**config.mk**
```make
export PLATFORM = ihp-sg13g2
export DESIGN_NAME = window_dma_responder
export DESIGN_NICKNAME = d
export VERILOG_FILES = /design/src/rtl/cnn_dma_pkg.sv /design/src/rtl/dma_addr_gen.sv /design/src/rtl/window_dma_responder.sv
export SDC_FILE = /design/constraint.sdc
export NUM_CORES = 1
export LEC_CHECK = 0
export CAP_MARGIN = 25
export CORE_UTILIZATION = 45
export DETAILED_ROUTE_END_ITERATION = 12
export DONT_BUFFER_PORTS = 1
export PLACE_DENSITY_LB_ADDON = 0.25
export SLEW_MARGIN = 20
export SYNTH_ARGS = -nofsm -noshare
export SYNTH_HDL_FRONTEND = slang
export SYNTH_SLANG_ARGS = --single-unit
```
**constraint.sdc**
```tcl
create_clock -name clk -period 6 [get_ports clk]
set_clock_uncertainty 0.15 [all_clocks]
set_input_delay 0.3 -clock clk [delete_from_list [all_inputs] [get_ports clk]]
set_output_delay 0.3 -clock clk [all_outputs]
set_load 0.03 [all_outputs]
```
**src/rtl/cnn_dma_pkg.sv**
```systemverilog
// Shared definitions for the CNN DMA responder: mode encodings, FSM states
// and default geometry.
package cnn_dma_pkg;

  localparam int WIN_DEF = 5;
  localparam int AW_DEF  = 16;
  localparam int DW_DEF  = 16;

  localparam logic [1:0] MODE_WIN  = 2'd0;
  localparam logic [1:0] MODE_WR   = 2'd1;
  localparam logic [1:0] MODE_FILT = 2'd2;
  localparam logic [1:0] MODE_BIAS = 2'd3;

  typedef enum logic [2:0] {
    IDLE,
    RD_WIN,
    WR_ONE,
    RD_FILT,
    RD_BIAS,
    DONE
  } state_e;

endpackage

```
**src/rtl/dma_addr_gen.sv**
```systemverilog
// Address sequencer: walks a WIN x WIN window (row base += offset, column += 1)
// or a linear run of filter/bias words, and flags group and operation ends.
module dma_addr_gen
  import cnn_dma_pkg::*;
#(
  parameter int WIN = WIN_DEF,
  parameter int AW  = AW_DEF,
  localparam int SW = $clog2(WIN * WIN),
  localparam int CW = $clog2(WIN)
) (
  input  logic          clk,
  input  logic          rst_n,
  input  logic          init,
  input  logic          step,
  input  logic [1:0]    mode,
  input  logic [AW-1:0] start_address,
  input  logic [AW-1:0] offset,
  input  logic [15:0]   count,
  output logic [AW-1:0] addr,
  output logic [SW-1:0] slot,
  output logic [15:0]   grp,
  output logic          end_grp,
  output logic          last,
  output logic          empty
);

  logic [AW-1:0] addr_q, addr_d, row_base_q, row_base_d, offset_q, offset_d;
  logic [CW-1:0] col_q, col_d;
  logic [SW-1:0] slot_q, slot_d;
  logic [15:0]   grp_q, grp_d, count_q, count_d;
  logic [1:0]    mode_q, mode_d;
  logic          col_last, slot_last, grp_last;

  assign col_last  = (col_q == CW'(WIN - 1));
  assign slot_last = (slot_q == SW'(WIN * WIN - 1));
  assign grp_last  = (grp_q == count_q - 16'd1);

  // Next-position logic: load on init, advance one word per issued access.
  always_comb begin
    addr_d     = addr_q;
    row_base_d = row_base_q;
    offset_d   = offset_q;
    col_d      = col_q;
    slot_d     = slot_q;
    grp_d      = grp_q;
    count_d    = count_q;
    mode_d     = mode_q;
    if (init) begin
      addr_d     = start_address;
      row_base_d = start_address;
      offset_d   = offset;
      count_d    = count;
      mode_d     = mode;
      col_d      = '0;
      slot_d     = '0;
      grp_d      = '0;
    end else if (step) begin
      // Only window reads jump by the row stride; everything else is linear.
      if (mode_q == MODE_WIN && col_last) begin
        row_base_d = row_base_q + offset_q;
        addr_d     = row_base_q + offset_q;
      end else begin
        addr_d = addr_q + AW'(1);
      end
      col_d  = col_last ? '0 : col_q + CW'(1);
      slot_d = slot_last ? '0 : slot_q + SW'(1);
      if (mode_q == MODE_BIAS || slot_last) grp_d = grp_q + 16'd1;
    end
  end

  // Sequencer registers.
  always_ff @(posedge clk or negedge rst_n) begin
    if (!rst_n) begin
      addr_q     <= '0;
      row_base_q <= '0;
      offset_q   <= '0;
      col_q      <= '0;
      slot_q     <= '0;
      grp_q      <= '0;
      count_q    <= '0;
      mode_q     <= MODE_WIN;
    end else begin
      addr_q     <= addr_d;
      row_base_q <= row_base_d;
      offset_q   <= offset_d;
      col_q      <= col_d;
      slot_q     <= slot_d;
      grp_q      <= grp_d;
      count_q    <= count_d;
      mode_q     <= mode_d;
    end
  end

  assign addr    = addr_q;
  assign slot    = slot_q;
  assign grp     = grp_q;
  assign empty   = (count_q == 16'd0);
  assign end_grp = (mode_q == MODE_BIAS) || slot_last;
  assign last    = (mode_q == MODE_BIAS) ? grp_last :
                   (mode_q == MODE_FILT) ? (slot_last && grp_last) : slot_last;

endmodule

```
**src/rtl/window_dma_responder.sv**
```systemverilog
// DMA responder for a CNN controller: window reads, single writes and
// filter/bias loads. Reads are issued back to back; each read's tag rides a
// two-stage pipeline so the returning word lands in the right slot.
// win_data / fb_filter are flat: word (r*WIN+c) sits at bits [(r*WIN+c)*DW +: DW].
module window_dma_responder
  import cnn_dma_pkg::*;
#(
  parameter int WIN = WIN_DEF,
  parameter int AW  = AW_DEF,
  parameter int DW  = DW_DEF
) (
  input  logic                  clk,
  input  logic                  reset,
  input  logic                  start,
  output logic                  finish,
  input  logic [AW-1:0]         start_address,
  input  logic [AW-1:0]         offset,
  input  logic [1:0]            mode,
  input  logic [15:0]           filter_number,
  input  logic [DW-1:0]         wr_data,
  output logic [WIN*WIN*DW-1:0] win_data,
  output logic                  mem_en,
  output logic                  mem_we,
  output logic [AW-1:0]         mem_addr,
  output logic [DW-1:0]         mem_wdata,
  input  logic [DW-1:0]         mem_rdata,
  output logic                  fb_write,
  output logic                  fb_bias_or_filter,
  output logic [15:0]           fb_index,
  output logic [WIN*WIN*DW-1:0] fb_filter,
  output logic [DW-1:0]         fb_bias
);

  localparam int SW = $clog2(WIN * WIN);

  typedef struct packed {
    logic          valid;
    logic [SW-1:0] slot;
    logic [15:0]   grp;
    logic          end_grp;
    logic          last;
  } tag_t;

  state_e                        state_q, state_d;
  logic                          finish_q, finish_d, issuing_q, issuing_d;
  logic [DW-1:0]                 wr_data_q, wr_data_d;
  logic                          mem_en_q, mem_en_d, mem_we_q, mem_we_d;
  logic [AW-1:0]                 mem_addr_q, mem_addr_d;
  logic [DW-1:0]                 mem_wdata_q, mem_wdata_d;
  logic                          fb_write_q, fb_write_d, fb_bof_q, fb_bof_d;
  logic [15:0]                   fb_index_q, fb_index_d;
  logic [DW-1:0]                 fb_bias_q, fb_bias_d;
  logic [WIN*WIN-1:0][DW-1:0]    win_q, win_d, filt_q, filt_d;
  tag_t                          p1_q, p1_d, p2_q, p2_d;

  logic                          gen_init, gen_step, gen_end, gen_last, gen_empty;
  logic [AW-1:0]                 gen_addr;
  logic [SW-1:0]                 gen_slot;
  logic [15:0]                   gen_grp;

  dma_addr_gen #(.WIN(WIN), .AW(AW)) u_addr_gen (
    .clk          (clk),
    .rst_n        (reset),
    .init         (gen_init),
    .step         (gen_step),
    .mode         (mode),
    .start_address(start_address),
    .offset       (offset),
    .count        (filter_number),
    .addr         (gen_addr),
    .slot         (gen_slot),
    .grp          (gen_grp),
    .end_grp      (gen_end),
    .last         (gen_last),
    .empty        (gen_empty)
  );

  // FSM next state, access issue and read-data capture.
  always_comb begin
    state_d     = state_q;
    finish_d    = finish_q;
    issuing_d   = issuing_q;
    wr_data_d   = wr_data_q;
    mem_en_d    = 1'b0;
    mem_we_d    = 1'b0;
    mem_addr_d  = mem_addr_q;
    mem_wdata_d = mem_wdata_q;
    fb_write_d  = 1'b0;
    fb_bof_d    = fb_bof_q;
    fb_index_d  = fb_index_q;
    fb_bias_d   = fb_bias_q;
    win_d       = win_q;
    filt_d      = filt_q;
    p1_d        = '0;
    p2_d        = p1_q;
    gen_init    = 1'b0;
    gen_step    = 1'b0;
    case (state_q)
      IDLE: begin
        if (start) begin
          gen_init  = 1'b1;
          wr_data_d = wr_data;
          issuing_d = 1'b1;
          case (mode)
            MODE_WIN:  state_d = RD_WIN;
            MODE_WR:   state_d = WR_ONE;
            MODE_FILT: state_d = RD_FILT;
            default:   state_d = RD_BIAS;
          endcase
        end
      end
      WR_ONE: begin
        if (issuing_q) begin
          mem_en_d    = 1'b1;
          mem_we_d    = 1'b1;
          mem_addr_d  = gen_addr;
          mem_wdata_d = wr_data_q;
          issuing_d   = 1'b0;
        end else begin
          state_d  = DONE;
          finish_d = 1'b1;
        end
      end
      RD_WIN, RD_FILT, RD_BIAS: begin
        if (issuing_q) begin
          // A zero-length filter/bias load completes without touching memory.
          if (state_q != RD_WIN && gen_empty) begin
            state_d   = DONE;
            finish_d  = 1'b1;
            issuing_d = 1'b0;
          end else begin
            mem_en_d   = 1'b1;
            mem_addr_d = gen_addr;
            gen_step   = 1'b1;
            p1_d       = '{valid: 1'b1, slot: gen_slot, grp: gen_grp,
                           end_grp: gen_end, last: gen_last};
            if (gen_last) issuing_d = 1'b0;
          end
        end
        if (p2_q.valid) begin
          if (state_q == RD_WIN) begin
            win_d[p2_q.slot] = mem_rdata;
          end else if (state_q == RD_FILT) begin
            filt_d[p2_q.slot] = mem_rdata;
            if (p2_q.end_grp) begin
              fb_write_d = 1'b1;
              fb_bof_d   = 1'b0;
              fb_index_d = p2_q.grp;
            end
          end else begin
            fb_bias_d  = mem_rdata;
            fb_write_d = 1'b1;
            fb_bof_d   = 1'b1;
            fb_index_d = p2_q.grp;
          end
          if (p2_q.last) begin
            state_d  = DONE;
            finish_d = 1'b1;
          end
        end
      end
      DONE: begin
        if (!start) begin
          state_d  = IDLE;
          finish_d = 1'b0;
        end
      end
      default: state_d = IDLE;
    endcase
  end

  // State and registered outputs; reset aborts any operation in flight.
  always_ff @(posedge clk or negedge reset) begin
    if (!reset) begin
      state_q     <= IDLE;
      finish_q    <= 1'b0;
      issuing_q   <= 1'b0;
      wr_data_q   <= '0;
      mem_en_q    <= 1'b0;
      mem_we_q    <= 1'b0;
      mem_addr_q  <= '0;
      mem_wdata_q <= '0;
      fb_write_q  <= 1'b0;
      fb_bof_q    <= 1'b0;
      fb_index_q  <= '0;
      fb_bias_q   <= '0;
      win_q       <= '0;
      filt_q      <= '0;
      p1_q        <= '0;
      p2_q        <= '0;
    end else begin
      state_q     <= state_d;
      finish_q    <= finish_d;
      issuing_q   <= issuing_d;
      wr_data_q   <= wr_data_d;
      mem_en_q    <= mem_en_d;
      mem_we_q    <= mem_we_d;
      mem_addr_q  <= mem_addr_d;
      mem_wdata_q <= mem_wdata_d;
      fb_write_q  <= fb_write_d;
      fb_bof_q    <= fb_bof_d;
      fb_index_q  <= fb_index_d;
      fb_bias_q   <= fb_bias_d;
      win_q       <= win_d;
      filt_q      <= filt_d;
      p1_q        <= p1_d;
      p2_q        <= p2_d;
    end
  end

  assign finish            = finish_q;
  assign mem_en            = mem_en_q;
  assign mem_we            = mem_we_q;
  assign mem_addr          = mem_addr_q;
  assign mem_wdata         = mem_wdata_q;
  assign fb_write          = fb_write_q;
  assign fb_bias_or_filter = fb_bof_q;
  assign fb_index          = fb_index_q;
  assign fb_bias           = fb_bias_q;
  assign win_data          = win_q;
  assign fb_filter         = filt_q;

endmodule

```
==> results of run 1 <==
-- state kept, by name, summed over array words and instances, names as in the netlist, 16 cells and up --
register / count
p1_q: 24
u_addr_gen.count_q: 16
u_addr_gen.offset_q: 16
fb_bias: 16
u_addr_gen.row_base_q: 16
u_addr_gen.addr: 16
p2_q: 24
mem_wdata: 16
fb_filter: 400
u_addr_gen.grp: 16
wr_data_q: 16
win_data: 400
mem_addr: 16
fb_index: 16
-- cell type report --
cell class | instances | area [um^2]
antenna | 10 | 54.4
clock buffer | 179 | 8120
clock inverter | 2 | 16.3
fill | 8349 | 82200
inverter | 36 | 203
multi-input combinational | 1525 | 22500
sequential | 1027 | 50300
timing repair buffer | 481 | 4390
-- cell usage after synthesis --
library cell  instances  share of area (%)
nor4_1                4              0.057
nand4_1              12               0.17
and4_1                5              0.095
a221oi_1              9               0.17
and3_1               11               0.18
and2_1               34               0.41
nand2_2               2              0.029
inv_2                 1             0.0095
nor3_2                3              0.064
a21o_1               14               0.23
o21ai_1              70               0.83
and3_2                2              0.033
buf_1               248                2.4
nor2_2                1              0.014
dfrbpq_1           1027                 66
nand2_1              92               0.88
buf_2                46               0.55
nand3_1              27               0.32
mux2_1              909                 22
buf_4                15               0.29
a22oi_1              17               0.24
a21oi_2               6               0.11
nand3b_1              3              0.050
a21oi_1              47               0.56
and2_2                1              0.014
nor2_1              117                1.1
inv_4                 1              0.014
xnor2_1              40               0.76
or3_1                 1              0.017
xor2_1               28               0.53
buf_8                17               0.53
or2_1                 7              0.083
nor2b_1              15               0.18
nor3_1               18               0.21
nor4_2                5               0.14
a21o_2                1              0.019
buf_16                7               0.42
or4_1                 6               0.11
nand2b_1             18               0.21
inv_1                34               0.24
-- through the flow --
step	setup slack, ns	instance area (um^2)	cells	utilization [%]	hold slack [ns]
after global routing	3.03	85600	3256	51.0	0.0323
after CTS	3.25	84700	3139	50.5	0.0103
after global placement	3.35	75000	2863	44.7	0.0349
final	3.25	85600	3260	51.0	-0.105
after floorplan	3.97	76200	2921	-	0.0336
after detailed placement	3.26	75000	2863	44.7	0.0342
-- critical path, delay by kind of cell, from the launching register on --
| kind | cells | cell delay (ns) |
|---|---|---|
| AOI/OAI and AO/OA | 1 | 0.39 |
| muxes | 1 | 0.21 |
| DFF | 1 | 0.22 |
| and+or+nand+nor | 6 | 1.36 |
| buffers and inverters | 1 | 0.30 |
-- kinds of logic (layout without fill, tap and decap cells) --
kind of cell,Yosys count,after routing
AOI/OAI and AO/OA,164,164
xor gates and xnor gates,68,68
buffers and inverters,369,698
DFF,1027,1027
muxes,909,909
other,0,10
and+or+nand+nor,384,384
-- how the worst max path moves through the flow --
stage	slack, ns	endpoint
floorplan	3.97	u_addr_gen.addr[14]
global placement	3.35	u_addr_gen.slot[1]
detailed placement	3.26	mem_addr[3]
CTS	3.25	mem_addr[7]
global route	3.03	u_addr_gen.slot[1]
finish	3.25	mem_addr[7]
-- report_power, final --
part | total [mW] | switching (mW) | internal, mW
Clock | 6.49 | 2.14 | 4.34
Sequential | 12.4 | 1.58 | 10.8
Combinational | 1.92 | 0.939 | 0.985
-- layout by cell type, fill, tap and decap left out, types with 3 or more instances in the layout --
cell,n
nor4_1,4
nor3_1,18
or4_1,6
a22oi_1,17
buf_16,179
a21oi_1,47
and2_1,34
nor2b_1,15
xor2_1,28
o21ai_1,70
buf_1,383
nand3b_1,3
a221oi_1,9
mux2_1,909
nor3_2,3
nand2_1,92
or2_1,7
nand3_1,27
and4_1,5
dfrbpq_1,1027
nor4_2,5
xnor2_1,40
nand4_1,12
antennanp,10
dlygate4sd3_1,96
nor2_1,117
a21oi_2,6
and3_1,11
a21o_1,14
nand2b_1,18
inv_1,35
-- routing by layer --
| metal | vias up | routed length [um] | global-route usage [%] |
|---|---|---|---|
| Metal5 | - | 533 | 0.0274 |
| Metal4 | 60 | 3880 | 0.0876 |
| Metal3 | 583 | 93800 | 20.0 |
| Metal2 | 12700 | 101000 | 27.7 |
| Metal1 | 11500 | - | - |
==> impl_metrics.yaml, run 1 <==
status:
  outcome: "finished, violations left"
  failed_checks: "negative hold slack, max-fanout violations"
detailed_routing:
  drc: 0
  drt-wirelength-per-cell_um: 61.2
  routed_wl_mm: 199
  ant_nets: 0
  drt_iter0_drc: 1810
  viasPerCell: 7.61
  firstDrtPassIters: 4
  vias: 24800
synth:
  syn_inst: 2921
  netlist_area_mm2: 0.0762
  syn_avg_cell_area_um2: 26.1
  ys_seq_area_share_pct: 66.1
  syn_nets: 3006
  post_synth_and_or_nand_nor_area_fraction_pct: 4.40
  synth_comb_area_leader: "multiplexers"
  synth_cell_types: 40
  synth_xor_xnor_area_share_pct: 1.30
  synth_seq_cells: 1027
  synth_compound_area_share_pct: 2.17
  synth.area.mux_share_pct: 21.7
  ys_warn_count: 1
critical_path:
  critPathKind: "flip-flop to flip-flop"
  r2r_setup_slack_ns: 3.25
  cp-end-kind: "flip-flop"
  crit_slowest_cell: "o21ai_1"
  max_stage_delay_ns: 0.39
  arrival_ns: 2.88
  r2r-end: "mem_addr[7]"
  critPathLaunchType: "flip-flop"
  ff2ff_path_depth: 9
  cp.required_ns: 6.13
  crit_path_start: "u_addr_gen.count_q[0]"
  path_cells: "or4_1 -> nor4_2 -> nand3_1 -> nor3_2 -> and3_1 -> nor3_1 -> o21ai_1 -> buf_1 -> mux2_1"
  cp_max_fo: 8
  r2r_start: "u_addr_gen.count_q[0]"
placed_design:
  finalWeightedCongestion: 0.588
  io_buffers: 0
  dp_hpwl_mm: 138
worst_hold_path:
  worstHoldPathType: "input pin to asynchronous set/reset pin"
clocking:
  htree_levels: 5
  cts_buffers: 178
  cts_setup_buffers: 0
  ctsHoldBuffers: 95
  cts_buffer_depth: 4
  clock_sinks: 1027
  insertion_delay_ns: 0.41
  path_clk_slew_ns: 0.02
  root_buffer: "buf_16"
  cts_tree: "built"
  cts_resized: 0
floorplanning:
  core.rowCount: 108
  core-area_mm2: 0.168
  die_w_um: 446
  ios: 954
  die_h_um: 446
  start_util_pct: 45.4
  num_tap_cells: 0
  die-area_mm2: 0.199
sta:
  slew_headroom_pct: 70.4
  maxSlewViolCount: 0
  worst_slew_pin_slew_ns: 0.742
  fanout_violations: 3
  fin_setup_tns_ns: 0
  finalHoldViolCount: 211
  fmax_mhz: 364
  post-route-period-util_pct: 45.8
  holdWs_ns: -0.105
  rsz0062_at_grt: "false"
  period_needed_ns: 2.75
  setup_viol: 0
run:
  max_cap_violations: 0
power_and_ir_drop:
  leakage_nw: 5860
  total_power_mw: 20.8
  powerDensity_mw_per_mm2: 243
  ir_worst_vdd_v: 0.00468
final_layout:
  final_nets: 3334
  drive_above_1_share_pct: 6.31
  area_delta_synth_final_pct: 12.4
grt:
  antenna_found_initial: 12
  grt_max_degree: 310
  grt-ovfl-total: 0
  grt_usage_pct: 11.8
  grt_pass1_wl_mm: 254
  first_global_vias: 24600
Power figures use the tool's default switching activity.
==> run 2, diff against run 1 <==
ABC_AREA = 1   (was not set)
clock period = 2.57 ns   (was 6 ns; I/O delays follow)
==> impl_metrics.yaml, run 2 <==
floorplanning:
  core.rowCount: 106
  die_h_um: 440
  start_util_pct: 45.5
  die-area_mm2: 0.194
  die_w_um: 440
  ios: 954
  core-area_mm2: 0.162
  num_tap_cells: 0
synth:
  yosysMostFrequentCell: "dfrbpq_1"
  ys_seq_area_share_pct: 68.2
  synth_seq_cells: 1027
  ys.flop_type: "dfrbpq_1"
  yosysTopAreaCell: "dfrbpq_1"
  synth_cell_types: 32
  yosys-top-cells-count: "dfrbpq_1, nand2_1, o21ai_1"
  netlist_area_mm2: 0.0738
  syn_inst: 3864
  yosysTopAreaCellShare_pct: 68.2
  syn_avg_cell_area_um2: 19.1
  syn_nets: 3949
  ys_warn_count: 1
  yosys-top-cells-area: "dfrbpq_1, o21ai_1, nand2_1, buf_1, nor2_1"
run:
  max_cap_violations: 0
grt:
  antenna_found_initial: 1
  grt_usage_pct: 12.8
  first_global_vias: 29300
  grt_max_degree: 258
  grt-ovfl-total: 0
  grt_pass1_wl_mm: 273
clocking:
  cts_buffers: 178
  root_buffer: "buf_16"
  cts_tree: "built"
  cts_buffer_depth: 4
  htree_levels: 5
  clock_sinks: 1027
  path_clk_slew_ns: 0.02
  insertion_delay_ns: 0.41
power_and_ir_drop:
  powerDensity_mw_per_mm2: 542
  leakage_nw: 5510
  total_power_mw: 46.6
  ir_worst_vdd_v: 0.0193
sta:
  fin_setup_tns_ns: 0
  finalHoldViolCount: 158
  slew_headroom_pct: 77.9
  worst_slack_ns: 0.160
  fmax_mhz: 415
  period_needed_ns: 2.41
  holdWs_ns: -0.203
  post-route-period-util_pct: 93.8
  worst_slew_pin_slew_ns: 0.555
  setup_viol: 0
  maxSlewViolCount: 0
  fanout_violations: 1
final_layout:
  final_area_mm2: 0.0859
  area_delta_synth_final_pct: 16.4
  postLayoutCoreUtil_pct: 53.0
  fillers: 8378
  diodes: 0
  drive_above_1_share_pct: 6.50
  final_nets: 4498
  layout_common_cells: "dfrbpq_1, nand2_1, o21ai_1, buf_1, buf_16"
  final_common_cell: "dfrbpq_1"
critical_path:
  cp.required_ns: 2.69
  ff2ff_path_depth: 23
  r2r_start: "u_addr_gen.count_q[1]"
  cp-end-kind: "flip-flop"
  critPathLaunchType: "flip-flop"
  crit_path_start: "u_addr_gen.count_q[1]"
  r2r_setup_slack_ns: 0.16
  arrival_ns: 2.53
  endpoint: "u_addr_gen.addr[8]"
  r2r-end: "u_addr_gen.addr[8]"
  cp_max_fo: 8
  critPathKind: "flip-flop to flip-flop"
placed_design:
  dp_hpwl_mm: 154
  finalWeightedCongestion: 0.609
  place_ws_ns: 0.0493
  place_area_mm2: 0.0755
  io_buffers: 0
detailed_routing:
  wl_metal2_mm: 96.8
  drc: 0
  routed_wl_mm: 200
  drt-wirelength-per-cell_um: 45.3
  ant_nets: 0
  viasPerCell: 6.90
  vias: 30400
  firstDrtPassIters: 5
  wl_metal4_mm: 5.65
  wl_metal3_mm: 97.5
  drt_iter0_drc: 2188
worst_hold_path:
  worstHoldPathType: "input pin to asynchronous set/reset pin"
status:
  failed_checks: "negative hold slack, max-fanout violations"
  outcome: "finished, violations left"
-- run 2: changes by cell type after synthesis, moves of 23 or more --
cell / delta
mux2_1: -865
and2_1: -32
buf_1: +98
o21ai_1: +811
inv_1: +103
a21oi_1: +23
nor2_1: +23
buf_2: -41
nand2_1: +916
-- run 2: cells by family (layout without fill, tap and decap cells) --
kind of cell	after synthesis	count (layout)	synth area share, %
multiplexers	44	44	1.08
flip-flops	1027	1027	68.2
AO/OA/AOI/OAI	978	978	12.1
XOR/XNOR	49	49	0.964
AND/OR/NAND/NOR	1263	1263	12.9
buffers and inverters	503	1052	4.81
-- run 2: metrics by stage --
stage	hold slack (ns)	cells
final	-0.203	4413
after global routing	0.0103	4413
after CTS	0.000900	4381
after detailed placement	0.0342	4081
after global placement	0.0344	4081
after floorplan	0.0336	3864
-- run 2: worst min path at each step --
stage	slack, ns	to
floorplan	0.03	p2_q[0]
global placement	0.03	p2_q[5]
detailed placement	0.03	p2_q[8]
CTS	0.0009	u_addr_gen.count_q[1]
global route	0.01	u_addr_gen.offset_q[13]
finish	-0.20	win_data[119]
-- run 2: area by class of cell --
type / count / area (um^2) / area share (%)
clock buffers: 180 / 8160 / 9.50
multi-input cells: 2334 / 19900 / 23.2
flip-flops and latches: 1027 / 50300 / 58.5
inverters: 143 / 807 / 0.939
repair buffers: 729 / 6720 / 7.81
-- run 2: critical path, cell delays in order, from the launching register on --
cell	delay, ns
dfrbpq_2	0.19
nor2_2	0.08
nand2b_2	0.07
nor2_2	0.09
nand3_1	0.12
nor2_2	0.08
nand2b_2	0.07
nor2_2	0.09
nand2b_2	0.07
nor2_2	0.08
nand2b_2	0.06
nor2_2	0.09
nand2b_2	0.08
nor2_2	0.08
nand3_1	0.12
nand2_2	0.09
inv_8	0.05
nor2_2	0.15
buf_1	0.12
nor2_2	0.05
inv_4	0.07
buf_1	0.09
nor2_1	0.06
a221oi_1	0.09
-- run 2: layer usage --
metal	vias to the layer above	share of wire (%)	track usage [%]
Metal5	-	0.022	0
Metal4	4	2.8	0.156
Metal3	722	49	22.5
Metal2	15200	48	29.2
Metal1	14500	-	-
-- run 2: report_power, final --
group	switching, mW	internal, mW
clock	5.01	10.2
sequential	3.09	23.5
combinational	2.70	2.10
-- run 2: what timing repair did --
action / 4_1_cts / 5_1_grt
hold buffers: 120 / 2
resized for setup: 0 / 12
setup buffers: 0 / 20
endpoints found under the setup margin: 0 / 39
endpoints found under the hold margin: 168 / 1
